Note: the PDK is modified. The flow below ran on ASAP7 with modified .lib files, in which the cells' delays, pin capacitances and power were randomly rescaled. The results are therefore not those of the original ASAP7. The other PDK files (.lef, .gds, wire RC) are unchanged.

**config.mk**
```make
export PLATFORM = asap7
export DESIGN_NAME = coin_accept
export DESIGN_NICKNAME = d
export VERILOG_FILES = /design/src/rtl/coin_accept.sv
export SDC_FILE = /design/constraint.sdc
export NUM_CORES = 1
export LEC_CHECK = 0
export BUFFER_PORTS_ARGS = -buffer_cell BUFx3_ASAP7_75t_R
export CAP_MARGIN = 20
export CELL_PAD_IN_SITES_DETAIL_PLACEMENT = 0
export CELL_PAD_IN_SITES_GLOBAL_PLACEMENT = 1
export CORE_MARGIN = 1
export CORE_UTILIZATION = 46
export CORNER = TC
export DETAILED_ROUTE_END_ITERATION = 8
export PLACE_DENSITY_LB_ADDON = 0.1
export SYNTH_ARGS = -nofsm -noshare
export SYNTH_HDL_FRONTEND = slang
export SYNTH_SLANG_ARGS = --single-unit
export TC_NLDM_LIB_FILES = /design/modified/asap7sc7p5t_AO_RVT_TT_nldm_211120.lib /design/modified/asap7sc7p5t_INVBUF_RVT_TT_nldm_220122.lib /design/modified/asap7sc7p5t_OA_RVT_TT_nldm_211120.lib /design/modified/asap7sc7p5t_SIMPLE_RVT_TT_nldm_211120.lib /design/modified/asap7sc7p5t_SEQ_RVT_TT_nldm_220123.lib
```
**constraint.sdc**
```tcl
# times in ps, capacitances in fF
create_clock -name clk -period 870 [get_ports clk]
set_input_delay 130.5 -clock clk [delete_from_list [all_inputs] [get_ports clk]]
set_output_delay 130.5 -clock clk [all_outputs]
set_load 1 [all_outputs]
```
**src/rtl/coin_accept.sv**
```systemverilog
// Coin acceptor front end: credits coin pulses up to a cap, services buy/cancel,
// and launches coin_return with stable money/price until it reports done.
module coin_accept #(
    parameter int CREDIT_CAP   = 500,
    parameter int DONE_TIMEOUT = 2000
) (
    input  logic       clk,
    input  logic       reset,
    input  logic       coin_B,
    input  logic       coin_Q,
    input  logic       coin_D,
    input  logic       coin_N,
    input  logic       coin_P,
    input  logic       buy,
    input  logic [8:0] price_in,
    input  logic       cancel,
    input  logic       done,
    output logic [8:0] money,
    output logic [8:0] price,
    output logic       start,
    output logic       vend,
    output logic       reject,
    output logic       short,
    output logic       busy,
    output logic       err
);

    localparam int            WD_W    = $clog2(DONE_TIMEOUT + 1);
    localparam logic [WD_W-1:0] WD_LAST = WD_W'(DONE_TIMEOUT - 1);
    localparam logic [9:0]    CAP10   = 10'(CREDIT_CAP);

    typedef enum logic [1:0] {
        S_COLLECT,
        S_LAUNCH,
        S_WAIT
    } state_t;

    state_t          state_q, state_d;
    logic [8:0]      money_q, money_d;
    logic [8:0]      price_q, price_d;
    logic            start_q, start_d;
    logic            vend_q, vend_d;
    logic            reject_q, reject_d;
    logic            short_q, short_d;
    logic            busy_q, busy_d;
    logic            err_q, err_d;
    logic [WD_W-1:0] wdog_q, wdog_d;

    logic [2:0] coin_cnt;
    logic [9:0] coin_val;
    logic [9:0] sum;
    logic       any_coin;

    always_comb begin
        coin_cnt = {2'b00, coin_B} + {2'b00, coin_Q} + {2'b00, coin_D}
                 + {2'b00, coin_N} + {2'b00, coin_P};
        any_coin = (coin_cnt != 3'd0);
        // Only the most valuable coin of a simultaneous group is a credit candidate.
        if (coin_B)      coin_val = 10'd100;
        else if (coin_Q) coin_val = 10'd25;
        else if (coin_D) coin_val = 10'd10;
        else if (coin_N) coin_val = 10'd5;
        else if (coin_P) coin_val = 10'd1;
        else             coin_val = 10'd0;
        sum = {1'b0, money_q} + coin_val;
    end

    always_comb begin
        state_d  = state_q;
        money_d  = money_q;
        price_d  = price_q;
        start_d  = 1'b0;
        vend_d   = 1'b0;
        reject_d = 1'b0;
        short_d  = 1'b0;
        err_d    = err_q;
        wdog_d   = wdog_q;

        case (state_q)
            S_COLLECT: begin
                if (cancel) begin
                    price_d  = 9'd0;
                    state_d  = S_LAUNCH;
                    start_d  = 1'b1;
                    reject_d = any_coin;
                end else if (buy) begin
                    reject_d = any_coin;
                    if (money_q >= price_in) begin
                        price_d = price_in;
                        state_d = S_LAUNCH;
                        start_d = 1'b1;
                        vend_d  = 1'b1;
                    end else begin
                        short_d = 1'b1;
                    end
                end else if (any_coin) begin
                    if (sum <= CAP10) money_d = sum[8:0];
                    else              reject_d = 1'b1;
                    if (coin_cnt > 3'd1) reject_d = 1'b1;
                end
            end
            S_LAUNCH: begin
                state_d  = S_WAIT;
                wdog_d   = '0;
                reject_d = any_coin;
            end
            S_WAIT: begin
                reject_d = any_coin;
                if (done) begin
                    money_d = 9'd0;
                    price_d = 9'd0;
                    state_d = S_COLLECT;
                end else if (wdog_q == WD_LAST) begin
                    // coin_return never answered: abandon the transaction and flag it.
                    err_d   = 1'b1;
                    money_d = 9'd0;
                    price_d = 9'd0;
                    state_d = S_COLLECT;
                end else begin
                    wdog_d = wdog_q + 1'b1;
                end
            end
            default: state_d = S_COLLECT;
        endcase

        busy_d = (state_d != S_COLLECT);
    end

    always_ff @(posedge clk or posedge reset) begin
        if (reset) begin
            state_q  <= S_COLLECT;
            money_q  <= 9'd0;
            price_q  <= 9'd0;
            start_q  <= 1'b0;
            vend_q   <= 1'b0;
            reject_q <= 1'b0;
            short_q  <= 1'b0;
            busy_q   <= 1'b0;
            err_q    <= 1'b0;
            wdog_q   <= '0;
        end else begin
            state_q  <= state_d;
            money_q  <= money_d;
            price_q  <= price_d;
            start_q  <= start_d;
            vend_q   <= vend_d;
            reject_q <= reject_d;
            short_q  <= short_d;
            busy_q   <= busy_d;
            err_q    <= err_d;
            wdog_q   <= wdog_d;
        end
    end

    assign money  = money_q;
    assign price  = price_q;
    assign start  = start_q;
    assign vend   = vend_q;
    assign reject = reject_q;
    assign short  = short_q;
    assign busy   = busy_q;
    assign err    = err_q;

endmodule

```
**asap7_excerpts/config.mk**
```make
# Excerpt of asap7/config.mk
# The design's config.mk overrides what is set with ?=.
export DONT_USE_CELLS          = *x1p*_ASAP7* *xp*_ASAP7*
export DONT_USE_CELLS          += SDF* ICG*
export MIN_ROUTING_LAYER       ?= M2
export MIN_CLK_ROUTING_LAYER   ?= M4
export MAX_ROUTING_LAYER       ?= M7
```
**asap7_excerpts/tech.lef**
```lef
# Excerpt of asap7/lef/asap7_tech_1x_201209.lef
LAYER M2
  TYPE ROUTING ;
  DIRECTION HORIZONTAL ;
  WIDTH 0.018 ;
  PITCH 0.045 0.036 ;
END M2
LAYER M3
  TYPE ROUTING ;
  DIRECTION VERTICAL ;
  PITCH 0.036 ;
  WIDTH 0.018 ;
END M3
LAYER M4
  TYPE ROUTING ;
  DIRECTION HORIZONTAL ;
  PITCH 0.048 ;
  WIDTH 0.024 ;
END M4
LAYER M5
  TYPE ROUTING ;
  DIRECTION VERTICAL ;
  PITCH 0.048 ;
  WIDTH 0.024 ;
END M5
LAYER M6
  TYPE ROUTING ;
  DIRECTION HORIZONTAL ;
  PITCH 0.064 ;
  WIDTH 0.032 ;
END M6
LAYER M7
  TYPE ROUTING ;
  DIRECTION VERTICAL ;
  PITCH 0.064 ;
  WIDTH 0.032 ;
  TYPE ROUTING ;
  DIRECTION VERTICAL ;
END M7
# Excerpt of asap7/lef/asap7sc7p5t_28_R_1x_220121a.lef
SITE asap7sc7p5t
  CLASS CORE ;
  SIZE 0.054 BY 0.270 ;
END asap7sc7p5t
```
**asap7_excerpts/setRC.tcl**
```tcl
# Excerpt of asap7/setRC.tcl
# Resistance in kohm and capacitance in fF, per um of wire. Final timing uses extracted values instead.
set_layer_rc -layer M2 -resistance 4.62311E-02 -capacitance 1.84542E-01
set_layer_rc -layer M3 -resistance 3.63251E-02 -capacitance 1.53955E-01
set_layer_rc -layer M4 -resistance 2.03083E-02 -capacitance 1.89434E-01
set_layer_rc -layer M5 -resistance 1.93005E-02 -capacitance 1.71593E-01
set_layer_rc -layer M6 -resistance 1.18619E-02 -capacitance 1.76146E-01
set_layer_rc -layer M7 -resistance 1.25311E-02 -capacitance 1.47030E-01
set_wire_rc -signal -resistance 3.23151E-02 -capacitance 1.73323E-01
set_wire_rc -clock -resistance 5.13971E-02 -capacitance 1.44549E-01
```
**asap7_excerpts/modified/cells.lib**
```liberty
/* modified .lib (not the original values) */
/* Excerpt of the modified library that the flow read. Cells: for some kinds of gate, the type with
   the most total area after synthesis. It also covers part of the worst setup path after layout.
   Delay tables are given for some arcs of that path, cut to the rows and columns near its slews and
   loads. Of an arc's conditions, only those that set its delay on the path are kept. The other
   tables are samples, cut to their first index points. All files have the units and conditions of
   the first. Everything else is left out. */
/* /design/modified/asap7sc7p5t_AO_RVT_TT_nldm_211120.lib (modified) */
library (asap7sc7p5t_AO_RVT_TT_nldm_211120) {
  delay_model : table_lookup;
  capacitive_load_unit (1,ff);
  leakage_power_unit : "1pW";
  time_unit : "1ps";
  voltage_unit : "1V";
  nom_voltage : 0.7;
  lu_table_template (delay_template_7x7_x1) {
    variable_1 : input_net_transition;
    variable_2 : total_output_net_capacitance;
  }
  power_lut_template (power_template_7x7_x1) {
    variable_1 : input_transition_time;
    variable_2 : total_output_net_capacitance;
  }
  cell (AO21x1_ASAP7_75t_R) {
    area : 0.08748;
    leakage_power () {
      value : 262.079;
    }
    pin (Y) {
      direction : output;
      function : "(A1 * A2) + (B)";
      timing () {
        related_pin : "B";
        timing_sense : positive_unate;
        timing_type : combinational;
        when : "(!A1 * A2)";
        cell_rise (delay_template_7x7_x1) {
          index_1 ("20, 40, 80");
          index_2 ("0.72, 1.44");
          values ( \
            "35.3025, 41.2237", \
            "43.2225, 49.2377", \
            "53.9777, 60.1425" \
          );
        }
      }
      internal_power () {
        related_pin : "B";
        when : "(!A1 * !A2)";
        rise_power (power_template_7x7_x1) {
          index_1 ("5, 10, 20");
          index_2 ("0.72, 1.44");
          values ( \
            "0.0768147, 0.0798958", \
            "0.0736531, 0.0765601", \
            "0.0705554, 0.0730054" \
          );
        }
      }
    }
    pin (A1) {
      direction : input;
      capacitance : 0.656109;
      rise_capacitance : 0.656109;
      fall_capacitance : 0.646025;
    }
    pin (A2) {
      direction : input;
      capacitance : 0.672624;
      rise_capacitance : 0.672624;
      fall_capacitance : 0.67214;
    }
    pin (B) {
      direction : input;
      capacitance : 0.67347;
      rise_capacitance : 0.666122;
      fall_capacitance : 0.67347;
    }
  }
}
/* /design/modified/asap7sc7p5t_INVBUF_RVT_TT_nldm_220122.lib (modified) */
library (asap7sc7p5t_INVBUF_RVT_TT_nldm_211120) {
  lu_table_template (delay_template_7x7_x1) {
    variable_1 : input_net_transition;
    variable_2 : total_output_net_capacitance;
  }
  cell (BUFx3_ASAP7_75t_R) {
    area : 0.08748;
    pin (Y) {
      direction : output;
      function : "A";
      timing () {
        related_pin : "A";
        timing_sense : positive_unate;
        timing_type : combinational;
        cell_rise (delay_template_7x7_x1) {
          index_1 ("5, 10, 20");
          index_2 ("11.52, 23.04");
          values ( \
            "36.7034, 55.6116", \
            "38.8761, 57.7708", \
            "42.7563, 61.6578" \
          );
        }
      }
    }
    pin (A) {
      direction : input;
      capacitance : 0.661069;
      rise_capacitance : 0.661069;
      fall_capacitance : 0.661044;
    }
  }
  cell (BUFx6f_ASAP7_75t_R) {
    area : 0.1458;
    leakage_power () {
      value : 499.312;
    }
    pin (Y) {
      direction : output;
      function : "A";
    }
    pin (A) {
      direction : input;
      capacitance : 1.26301;
      rise_capacitance : 1.26177;
      fall_capacitance : 1.26301;
    }
  }
  cell (INVx1_ASAP7_75t_R) {
    area : 0.04374;
    leakage_power () {
      value : 96.6901;
    }
    pin (Y) {
      direction : output;
      function : "!A";
      timing () {
        related_pin : "A";
        timing_sense : negative_unate;
        timing_type : combinational;
        cell_fall (delay_template_7x7_x1) {
          index_1 ("40, 80");
          index_2 ("1.44, 2.88");
          values ( \
            "31.7242, 43.7581", \
            "42.2179, 59.0899" \
          );
        }
      }
    }
    pin (A) {
      direction : input;
      capacitance : 0.787309;
      rise_capacitance : 0.787309;
      fall_capacitance : 0.786952;
    }
  }
}
/* /design/modified/asap7sc7p5t_OA_RVT_TT_nldm_211120.lib (modified) */
library (asap7sc7p5t_OA_RVT_TT_nldm_211120) {
  lu_table_template (delay_template_7x7_x1) {
    variable_1 : input_net_transition;
    variable_2 : total_output_net_capacitance;
  }
  cell (OA21x2_ASAP7_75t_R) {
    area : 0.10206;
    leakage_power () {
      value : 403.656;
    }
    pin (Y) {
      direction : output;
      function : "(A1 * B) + (A2 * B)";
      timing () {
        related_pin : "B";
        timing_sense : positive_unate;
        timing_type : combinational;
        when : "(A1 * !A2)";
        cell_fall (delay_template_7x7_x1) {
          index_1 ("40, 80");
          index_2 ("2.88, 5.76");
          values ( \
            "40.9408, 47.7845", \
            "52.1606, 59.2856" \
          );
        }
      }
    }
    pin (A1) {
      direction : input;
      capacitance : 0.52695;
      rise_capacitance : 0.519788;
      fall_capacitance : 0.52695;
    }
    pin (A2) {
      direction : input;
      capacitance : 0.555646;
      rise_capacitance : 0.554728;
      fall_capacitance : 0.555646;
    }
    pin (B) {
      direction : input;
      capacitance : 0.544021;
      rise_capacitance : 0.544021;
      fall_capacitance : 0.536855;
    }
  }
}
/* /design/modified/asap7sc7p5t_SIMPLE_RVT_TT_nldm_211120.lib (modified) */
library (asap7sc7p5t_SIMPLE_RVT_TT_nldm_211120) {
  lu_table_template (delay_template_7x7_x1) {
    variable_1 : input_net_transition;
    variable_2 : total_output_net_capacitance;
  }
  power_lut_template (power_template_7x7_x1) {
    variable_1 : input_transition_time;
    variable_2 : total_output_net_capacitance;
  }
  cell (AND2x2_ASAP7_75t_R) {
    area : 0.08748;
    pin (Y) {
      direction : output;
      function : "(A * B)";
      timing () {
        related_pin : "A";
        timing_sense : positive_unate;
        timing_type : combinational;
        cell_fall (delay_template_7x7_x1) {
          index_1 ("20, 40");
          index_2 ("1.44, 2.88, 5.76");
          values ( \
            "28.9783, 32.5259, 38.5417", \
            "36.5486, 40.1983, 46.2733" \
          );
        }
      }
    }
    pin (A) {
      direction : input;
      capacitance : 0.662157;
      rise_capacitance : 0.662157;
      fall_capacitance : 0.644041;
    }
    pin (B) {
      direction : input;
      capacitance : 0.721061;
      rise_capacitance : 0.720654;
      fall_capacitance : 0.721061;
    }
  }
  cell (AND3x1_ASAP7_75t_R) {
    area : 0.08748;
    leakage_power () {
      value : 220.664;
    }
    pin (Y) {
      direction : output;
      function : "(A * B * C)";
      internal_power () {
        related_pin : "C";
        rise_power (power_template_7x7_x1) {
          index_1 ("5, 10, 20");
          index_2 ("0.72, 1.44");
          values ( \
            "0.112495, 0.117402", \
            "0.108796, 0.113478", \
            "0.103342, 0.107591" \
          );
        }
      }
    }
    pin (A) {
      direction : input;
      capacitance : 0.807964;
      rise_capacitance : 0.80707;
      fall_capacitance : 0.807964;
    }
    pin (B) {
      direction : input;
      capacitance : 0.757631;
      rise_capacitance : 0.757631;
      fall_capacitance : 0.741308;
    }
    pin (C) {
      direction : input;
      capacitance : 0.756637;
      rise_capacitance : 0.756637;
      fall_capacitance : 0.738809;
    }
  }
  cell (FAx1_ASAP7_75t_R) {
    area : 0.20412;
    leakage_power () {
      value : 426.5;
    }
    pin (CON) {
      direction : output;
      function : "(!A * !B) + (!A * !CI) + (!B * !CI)";
      timing () {
        related_pin : "CI";
        timing_sense : negative_unate;
        timing_type : combinational;
        when : "(!A * B)";
        cell_rise (delay_template_7x7_x1) {
          index_1 ("10, 20, 40");
          index_2 ("1.44, 2.88, 5.76");
          values ( \
            "29.5005, 42.5312, 68.5638", \
            "33.0404, 46.0534, 72.04", \
            "40.5656, 53.5848, 79.4073" \
          );
        }
      }
    }
    pin (SN) {
      direction : output;
      function : "(A * B * !CI) + (A * !B * CI) + (!A * B * CI) + (!A * !B * !CI)";
    }
    pin (A) {
      direction : input;
      capacitance : 2.44813;
      rise_capacitance : 2.44321;
      fall_capacitance : 2.44813;
    }
    pin (B) {
      direction : input;
      capacitance : 2.67559;
      rise_capacitance : 2.67445;
      fall_capacitance : 2.67559;
    }
    pin (CI) {
      direction : input;
      capacitance : 2.00258;
      rise_capacitance : 1.99968;
      fall_capacitance : 2.00258;
    }
  }
  cell (NAND2x1_ASAP7_75t_R) {
    area : 0.08748;
    leakage_power () {
      value : 99.4467;
    }
    pin (Y) {
      direction : output;
      function : "(!A) + (!B)";
    }
    pin (A) {
      direction : input;
      capacitance : 1.21793;
      rise_capacitance : 1.21793;
      fall_capacitance : 1.17338;
    }
    pin (B) {
      direction : input;
      capacitance : 1.21811;
      rise_capacitance : 1.21628;
      fall_capacitance : 1.21811;
    }
  }
  cell (NAND3x1_ASAP7_75t_R) {
    area : 0.16038;
    pin (Y) {
      direction : output;
      function : "(!A) + (!B) + (!C)";
      timing () {
        related_pin : "C";
        timing_sense : negative_unate;
        timing_type : combinational;
        cell_rise (delay_template_7x7_x1) {
          index_1 ("20, 40, 80, 160");
          index_2 ("0.72, 1.44");
          values ( \
            "36.2132, 41.6561", \
            "48.9872, 55.3991", \
            "67.7098, 76.4189", \
            "94.7594, 105.986" \
          );
        }
      }
    }
    pin (A) {
      direction : input;
      capacitance : 1.5911;
      rise_capacitance : 1.58976;
      fall_capacitance : 1.5911;
    }
    pin (B) {
      direction : input;
      capacitance : 1.55021;
      rise_capacitance : 1.55021;
      fall_capacitance : 1.48482;
    }
    pin (C) {
      direction : input;
      capacitance : 1.48584;
      rise_capacitance : 1.48584;
      fall_capacitance : 1.41428;
    }
  }
  cell (NOR2x1_ASAP7_75t_R) {
    area : 0.08748;
    leakage_power () {
      value : 118.991;
    }
    pin (Y) {
      direction : output;
      function : "(!A * !B)";
      timing () {
        related_pin : "A";
        timing_sense : negative_unate;
        timing_type : combinational;
        cell_rise (delay_template_7x7_x1) {
          index_1 ("5, 10, 20");
          index_2 ("0.72, 1.44, 2.88");
          values ( \
            "13.1995, 17.1897, 25.0504", \
            "15.338, 19.3596, 27.2612", \
            "18.7332, 23.2083, 31.1523" \
          );
        }
      }
    }
    pin (A) {
      direction : input;
      capacitance : 1.02139;
      rise_capacitance : 0.983018;
      fall_capacitance : 1.02139;
    }
    pin (B) {
      direction : input;
      capacitance : 1.03752;
      rise_capacitance : 1.03752;
      fall_capacitance : 1.035;
    }
  }
  cell (OR2x2_ASAP7_75t_R) {
    area : 0.08748;
    pin (Y) {
      direction : output;
      function : "(A) + (B)";
      timing () {
        related_pin : "B";
        timing_sense : positive_unate;
        timing_type : combinational;
        cell_fall (delay_template_7x7_x1) {
          index_1 ("10, 20, 40, 80");
          index_2 ("1.44, 2.88");
          values ( \
            "26.5086, 30.2748", \
            "30.0539, 33.8207", \
            "36.5927, 40.4161", \
            "45.8205, 49.8146" \
          );
        }
      }
    }
    pin (A) {
      direction : input;
      capacitance : 0.699269;
      rise_capacitance : 0.683732;
      fall_capacitance : 0.699269;
    }
    pin (B) {
      direction : input;
      capacitance : 0.718654;
      rise_capacitance : 0.718654;
      fall_capacitance : 0.716991;
    }
  }
  cell (OR4x1_ASAP7_75t_R) {
    area : 0.10206;
    leakage_power () {
      value : 167.883;
    }
    pin (Y) {
      direction : output;
      function : "(A) + (B) + (C) + (D)";
    }
    pin (A) {
      direction : input;
      capacitance : 0.822721;
      rise_capacitance : 0.822721;
      fall_capacitance : 0.817647;
    }
    pin (B) {
      direction : input;
      capacitance : 0.76156;
      rise_capacitance : 0.746682;
      fall_capacitance : 0.76156;
    }
    pin (C) {
      direction : input;
      capacitance : 0.755932;
      rise_capacitance : 0.7411;
      fall_capacitance : 0.755932;
    }
    pin (D) {
      direction : input;
      capacitance : 0.78278;
      rise_capacitance : 0.765613;
      fall_capacitance : 0.78278;
    }
  }
  cell (TIEHIx1_ASAP7_75t_R) {
    area : 0.04374;
    leakage_power () {
      value : 1.43801;
    }
    pin (H) {
      direction : output;
      function : "1";
    }
  }
  cell (XNOR2x1_ASAP7_75t_R) {
    area : 0.17496;
    pin (Y) {
      direction : output;
      function : "(A * B) + (!A * !B)";
      timing () {
        related_pin : "A";
        timing_sense : positive_unate;
        timing_type : combinational;
        when : "B";
        cell_fall (delay_template_7x7_x1) {
          index_1 ("5, 10, 20");
          index_2 ("1.44, 2.88");
          values ( \
            "35.8909, 43.3147", \
            "38.9182, 46.4906", \
            "44.9071, 52.4736" \
          );
        }
      }
    }
    pin (A) {
      direction : input;
      capacitance : 1.59554;
      rise_capacitance : 1.56068;
      fall_capacitance : 1.59554;
    }
    pin (B) {
      direction : input;
      capacitance : 1.59217;
      rise_capacitance : 1.58071;
      fall_capacitance : 1.59217;
    }
  }
  cell (XNOR2x2_ASAP7_75t_R) {
    area : 0.16038;
    leakage_power () {
      value : 499.093;
    }
    pin (Y) {
      direction : output;
      function : "(A * B) + (!A * !B)";
    }
    pin (A) {
      direction : input;
      capacitance : 1.02129;
      rise_capacitance : 1.01681;
      fall_capacitance : 1.02129;
    }
    pin (B) {
      direction : input;
      capacitance : 0.987365;
      rise_capacitance : 0.987365;
      fall_capacitance : 0.877559;
    }
  }
}
/* /design/modified/asap7sc7p5t_SEQ_RVT_TT_nldm_220123.lib (modified) */
library (asap7sc7p5t_SEQ_RVT_TT_nldm_220123) {
  lu_table_template (delay_template_7x7) {
    variable_1 : input_net_transition;
    variable_2 : total_output_net_capacitance;
  }
  power_lut_template (passive_power_template_7x1) {
    variable_1 : input_transition_time;
  }
  cell (DFFASRHQNx1_ASAP7_75t_R) {
    area : 0.37908;
    leakage_power () {
      value : 323.182;
    }
    pin (QN) {
      direction : output;
      function : "IQN";
      timing () {
        related_pin : "CLK";
        timing_sense : non_unate;
        timing_type : rising_edge;
        cell_rise (delay_template_7x7) {
          index_1 ("5, 10");
          index_2 ("0.72, 1.44, 2.88");
          values ( \
            "68.2104, 75.1086, 86.4521", \
            "70.5042, 77.4001, 88.7514" \
          );
        }
      }
    }
    pin (CLK) {
      direction : input;
      capacitance : 0.499931;
      rise_capacitance : 0.499931;
      fall_capacitance : 0.497984;
      internal_power () {
        when : "(!D * !RESETN * !SETN * !QN)";
        rise_power (passive_power_template_7x1) {
          index_1 ("5, 10, 20");
          values ( \
            "0.205601, 0.203363, 0.199606" \
          );
        }
      }
    }
    pin (D) {
      direction : input;
      capacitance : 0.606613;
      rise_capacitance : 0.606613;
      fall_capacitance : 0.603455;
    }
    pin (RESETN) {
      direction : input;
      capacitance : 0.798973;
      rise_capacitance : 0.798973;
      fall_capacitance : 0.79631;
    }
    pin (SETN) {
      direction : input;
      capacitance : 1.16581;
      rise_capacitance : 1.16342;
      fall_capacitance : 1.16581;
    }
    ff (IQN,IQNN) {
      clear : "!SETN";
      clocked_on : "CLK";
      next_state : "!D";
      preset : "!RESETN";
    }
  }
}
```
# results with the modified .lib
; Cells and area after synthesis, for the excerpt's cell types
[synth_cells_by_type]
columns = cell_type, n, area_um2
row1 = DFFASRHQNx1, 36, 13.647
row2 = AND3x1, 29, 2.537
row3 = AO21x1, 23, 2.012
row4 = NAND2x1, 18, 1.575
row5 = INVx1, 33, 1.443
row6 = OA21x2, 12, 1.225
row7 = OR4x1, 12, 1.225
row8 = XNOR2x2, 7, 1.123
row9 = AND2x2, 11, 0.962
row10 = NOR2x1, 11, 0.962
row11 = OR2x2, 11, 0.962
row12 = NAND3x1, 4, 0.642
row13 = BUFx6f, 4, 0.583
row14 = FAx1, 2, 0.408
row15 = XNOR2x1, 1, 0.175
row16 = BUFx3, 1, 0.087
row17 = TIEHIx1, 1, 0.044
row18 = types not in the excerpt (30), 88, 10.527
row19 = all cells, 304, 40.139

; Cell delays on the worst setup path of the routed design
; Extracted parasitics: loads include the wires, and delays are computed at the effective capacitance, not at the whole load.
[layout_launch]
kind = input to register
port_arrival_ps = 130.5
[layout_arcs]
columns = cell_type, pins, edge_in_out, input_wire_delay_ps, in_slew_ps, load_cap_fF, arc_delay_ps, out_arrival_ps
row1 = BUFx3, A -> Y, rise -> rise, 0.1, 0.2, 12.07, 34.9, 165.4
row2 = INVx3, A -> Y, rise -> fall, 1.4, 50.6, 5.12, 36.0, 202.8
row3 = OA21x2, B -> Y, fall -> fall, 0.7, 43.1, 3.35, 42.8, 246.2
row4 = OR2x2, B -> Y, fall -> fall, 0.3, 24.0, 2.03, 32.9, 279.4
row5 = FAx1, CI -> CON, fall -> rise, 0.1, 14.8, 1.77, 34.1, 313.7
row6 = INVx1, A -> Y, rise -> fall, 0.1, 70.9, 2.05, 46.4, 360.1
row7 = AO211x2, B -> Y, fall -> fall, 0.2, 54.2, 0.56, 60.6, 421.0
row8 = AO32x2, B1 -> Y, fall -> fall, 0.0, 18.9, 2.84, 82.6, 503.6
row9 = AND2x2, A -> Y, fall -> fall, 0.2, 37.8, 1.61, 36.1, 540.0
row10 = XNOR2x1, A -> Y, fall -> fall, 0.0, 12.8, 2.63, 46.7, 586.8
row11 = NAND3x1, C -> Y, fall -> rise, 0.2, 44.0, 0.84, 51.9, 638.9
row12 = OR4x1, C -> Y, rise -> rise, 0.1, 49.6, 5.72, 50.1, 689.1
row13 = AO32x1, A1 -> Y, rise -> rise, 0.4, 61.3, 0.85, 69.1, 758.6
row14 = AO21x1, B -> Y, rise -> rise, 0.1, 29.9, 0.71, 39.1, 797.8
[layout_capture]
arrival_time_ps = 797.8
required_time_ps = 912.9
path_slack_ps = 115.1

# results with the modified .lib
==> flow_metrics.tcl <==
set metrics [dict create \
    setup.worst_path.start_class "primary input" \
    routed_via_density 6.731 \
    vdd_ir_drop_max_uv 1257 \
    syn_area_um2 40.14 \
    timing_worst_slew_pin_value_ps 173.0 \
    drv_slew 0 \
    setup_violation_total_in_the_final_timing_report 0 \
    nets 398 \
    synth.top_cells.by_area "DFFASRHQNx1 (34%), AND3x1 (6.3%), AO21x1 (5.0%), NAND2x1 (3.9%), INVx1 (3.6%)" \
    site_row_count 34 \
    crit_path_max_fanout 11 \
    gpl.final_weighted_congestion 0.5017 \
    fillerInstances 501 \
    result_of_the_run "completed" \
    drt_iter0_markers 59 \
    timing.slew.headroom 0.4593 \
    synth.top_cell.area_share 0.3400 \
    cts_sink_cnt 36 \
    synth_compound_gate_area_share 0.2350 \
    required_ps 913 \
    wl_m3_um 367 \
    hold_class "primary input to register" \
    die-height_um 11.34 \
    first_global_vias 2839 \
    synth_cells 304 \
    area.growth.synth_to_final_pct 16.02 \
    worst_skew_pair.late_latency_ps 69 \
    layout.core_utilization 0.5462 \
    cts_setup_buffers 0 \
    firstDrtPassIters 3 \
    final_period_minus_worst_setup_slack_ps 754.9 \
    postSynth.asyncResetShare 1.000 \
    grt_max_degree 37 \
    regToRegEndpoint "money[8]" \
    port-buffer-count 42 \
    postCtsResizedCells 0 \
    worst_setup_hold_path_clk_slew_ps 48 \
    grt_first_pass_wirelength_um 1304 \
    yosysTopAreaCell "DFFASRHQNx1" \
    cap_viol_max_count 0 \
    layout-drive-gt1-share 0.3519 \
    ff2ff_setup_slack_ps 145 \
    worstRegToRegCells 12 \
    route.final.wire_length_um 779 \
    design.portCount 43 \
    postSynthAreaPerCell_um2 0.1320 \
    largest_family_of_logic_cells_by_synthesized_area "simple AND/OR/NAND/NOR gates" \
    ys_warn_count 1 \
    drt-wirelength-per-cell_um 1.747 \
    overflow 0 \
    cts_buffers 5 \
    power.leakage_uw 0.05783 \
    synth_flop_cell "DFFASRHQNx1" \
    ys_seq_area_frac 0.3400 \
    die_w_um 11.34 \
    p_per_area_nw_per_um2 5778 \
    timing_worst_setup_path_type "primary input to register" \
    totalPowerFinal_uw 269.1 \
    insertedDiodeCount 0 \
    wl_m4_um 57 \
    hold_viol_final 0 \
    cts.hold.buffers_added 0 \
    die-area_um2 128.6 \
    setup_total_negative_slack_ps 0 \
    detail_route.wirelength.m2_um 332 \
    synth-xor-area-share 0.04432 \
    synth-seq-cells 36 \
    finalClockSkew_ps 8.214 \
    cts_max_level 2 \
    yosys.area_share.simple 0.2761 \
    number_of_library_cell_types_mapped_by_synthesis 47 \
    critPathCapture "money[8]" \
    floorplan.initialDensity 0.4708 \
    setup.worst_path.start "coin_Q" \
    dr_drc_count 0 \
    reg2reg_from "money[0]" \
    crit_path_end_kind "register" \
    min_period_over_period 0.8677 \
    post_synth_fa_ha_maj_area_fraction 0.01344 \
    detailed_route_via_count 3002 \
    clk_path_buf_depth 2 \
    tritoncts "built" \
    ctsRootBufferMaster "BUFx2" \
    maxClockFrequency_mhz 1325 \
    setup_repair_after_global_routing_missed_its_margin "no" \
    dpl.hpwl_um 629.1 \
    crit_path_dat_ps 798 \
    coreArea_um2 85.26 \
    route.antenna.remaining_nets 0 \
    globalRouteTotalUtil 0.07891 \
]
==> worst max-delay path, stage by stage <==
cell     delay (ps)
BUFx3            35
INVx3            36
OA21x2           43
OR2x2            33
FAx1             34
INVx1            46
AO211x2          61
AO32x2           83
AND2x2           36
XNOR2x1          47
NAND3x1          52
OR4x1            50
AO32x1           69
AO21x1           39
==> synth_stat cells (5+ instances only) <==
cell,count
AND4x1,5
AO32x2,7
OR2x2,11
XNOR2x2,7
OA22x2,5
NOR2x1,11
BUFx2,6
OAI21x1,8
DFFASRHQNx1,36
OA211x2,6
INVx1,33
NAND2x1,18
OR4x1,12
AND2x2,11
AO21x1,23
AND3x1,29
OA21x2,12
OR3x1,10
==> state kept, by name, indices dropped and copies added (netlist names) <==
name     count
busy         1
err          1
money        9
price        9
reject       1
short        1
state_q      2
vend         1
wdog_q      11
==> power by group <==
| group | switching, uW | internal (uW) | leakage, uW |
|---|---|---|---|
| clock | 18.4 | 5.43 | 0.000803 |
| combinational | 92.1 | 77.8 | 0.0507 |
| sequential | 27.1 | 48.3 | 0.00629 |
==> worst min-delay path by stage <==
stage / start / endpoint / slack [ps] / cells after the start
floorplan: err / err / 83 / 1
global placement: err / err / 87 / 1
detailed placement: err / err / 87 / 1
CTS: done / err / 79 / 3
global route: done / err / 76 / 3
finish: done / err / 81 / 3
==> cell families (layout without fill, tap and decap cells) <==
family	Yosys count	in the layout
buffers and inverters	55	94
other	1	36
adder cells (fa/ha/maj)	3	3
AND/OR/NAND/NOR	117	117
XOR/XNOR	11	11
AO/OA/AOI/OAI	81	81
flip-flops	36	36
==> metrics by stage <==
step	setup slack [ps]	std cells	hold WS, ps	cell area, um2
2_1_floorplan	98.66	339	83.44	41.67
3_3_place_gp	50.92	438	86.62	46.00
3_5_place_dp	39.90	438	87.14	46.00
4_1_cts	118.8	446	79.03	46.57
5_1_grt	101.6	446	75.77	46.57
6_report	115.1	446	80.95	46.57
==> layer usage <==
| layer | part of all wire | GRT usage | up-vias |
|---|---|---|---|
| M2 | 0.43 | 0.1929 | 1660 |
| M4 | 0.073 | 0.02184 | 31 |
| M3 | 0.47 | 0.1513 | 140 |
| M1 | - | - | 1171 |
| M7 | 0 | 0 | - |
| M6 | 0 | 0 | 0 |
| M5 | 0.028 | 0.02032 | 0 |
==> cell usage in the layout (no fill, tap or decap), drive strengths merged <==
master / Yosys / final
FA: 2 / 2
OR5: 1 / 1
OR3: 10 / 10
AND4: 5 / 5
BUF: 14 / 50
AO221: 3 / 3
AND5: 1 / 1
AO31: 1 / 1
AND2: 12 / 12
NOR2: 12 / 12
INV: 41 / 44
OA21: 12 / 12
TIEHI: 1 / 36
NAND2: 19 / 19
OAI22: 2 / 2
XOR2: 3 / 3
DFFASRHQN: 36 / 36
AO21: 24 / 24
AO32: 9 / 9
OA22: 5 / 5
XNOR2: 8 / 8
AND3: 29 / 29
OR2: 11 / 11
AOI21: 4 / 4
AOI22: 1 / 1
AO211: 2 / 2
AO22: 4 / 4
NAND3: 4 / 4
OR4: 12 / 12
NOR3: 1 / 1
OA211: 6 / 6
MAJ: 1 / 1
OAI21: 8 / 8
==> layout make-up <==
| class | count | area (um2) | share of cell area |
|---|---|---|---|
| well taps | 68 | 1.983 | 0.04258 |
| clock buffers | 5 | 0.3645 | 0.007827 |
| repair buffers | 45 | 3.937 | 0.08453 |
| tie cells | 36 | 1.575 | 0.03381 |
| flip-flops and latches | 36 | 13.65 | 0.2931 |
| clock inverters | 3 | 0.2041 | 0.004383 |
| inverters | 41 | 2.027 | 0.04352 |
| multi-input cells | 212 | 22.83 | 0.4903 |
Note: power is estimated with default switching activity, not from simulation.
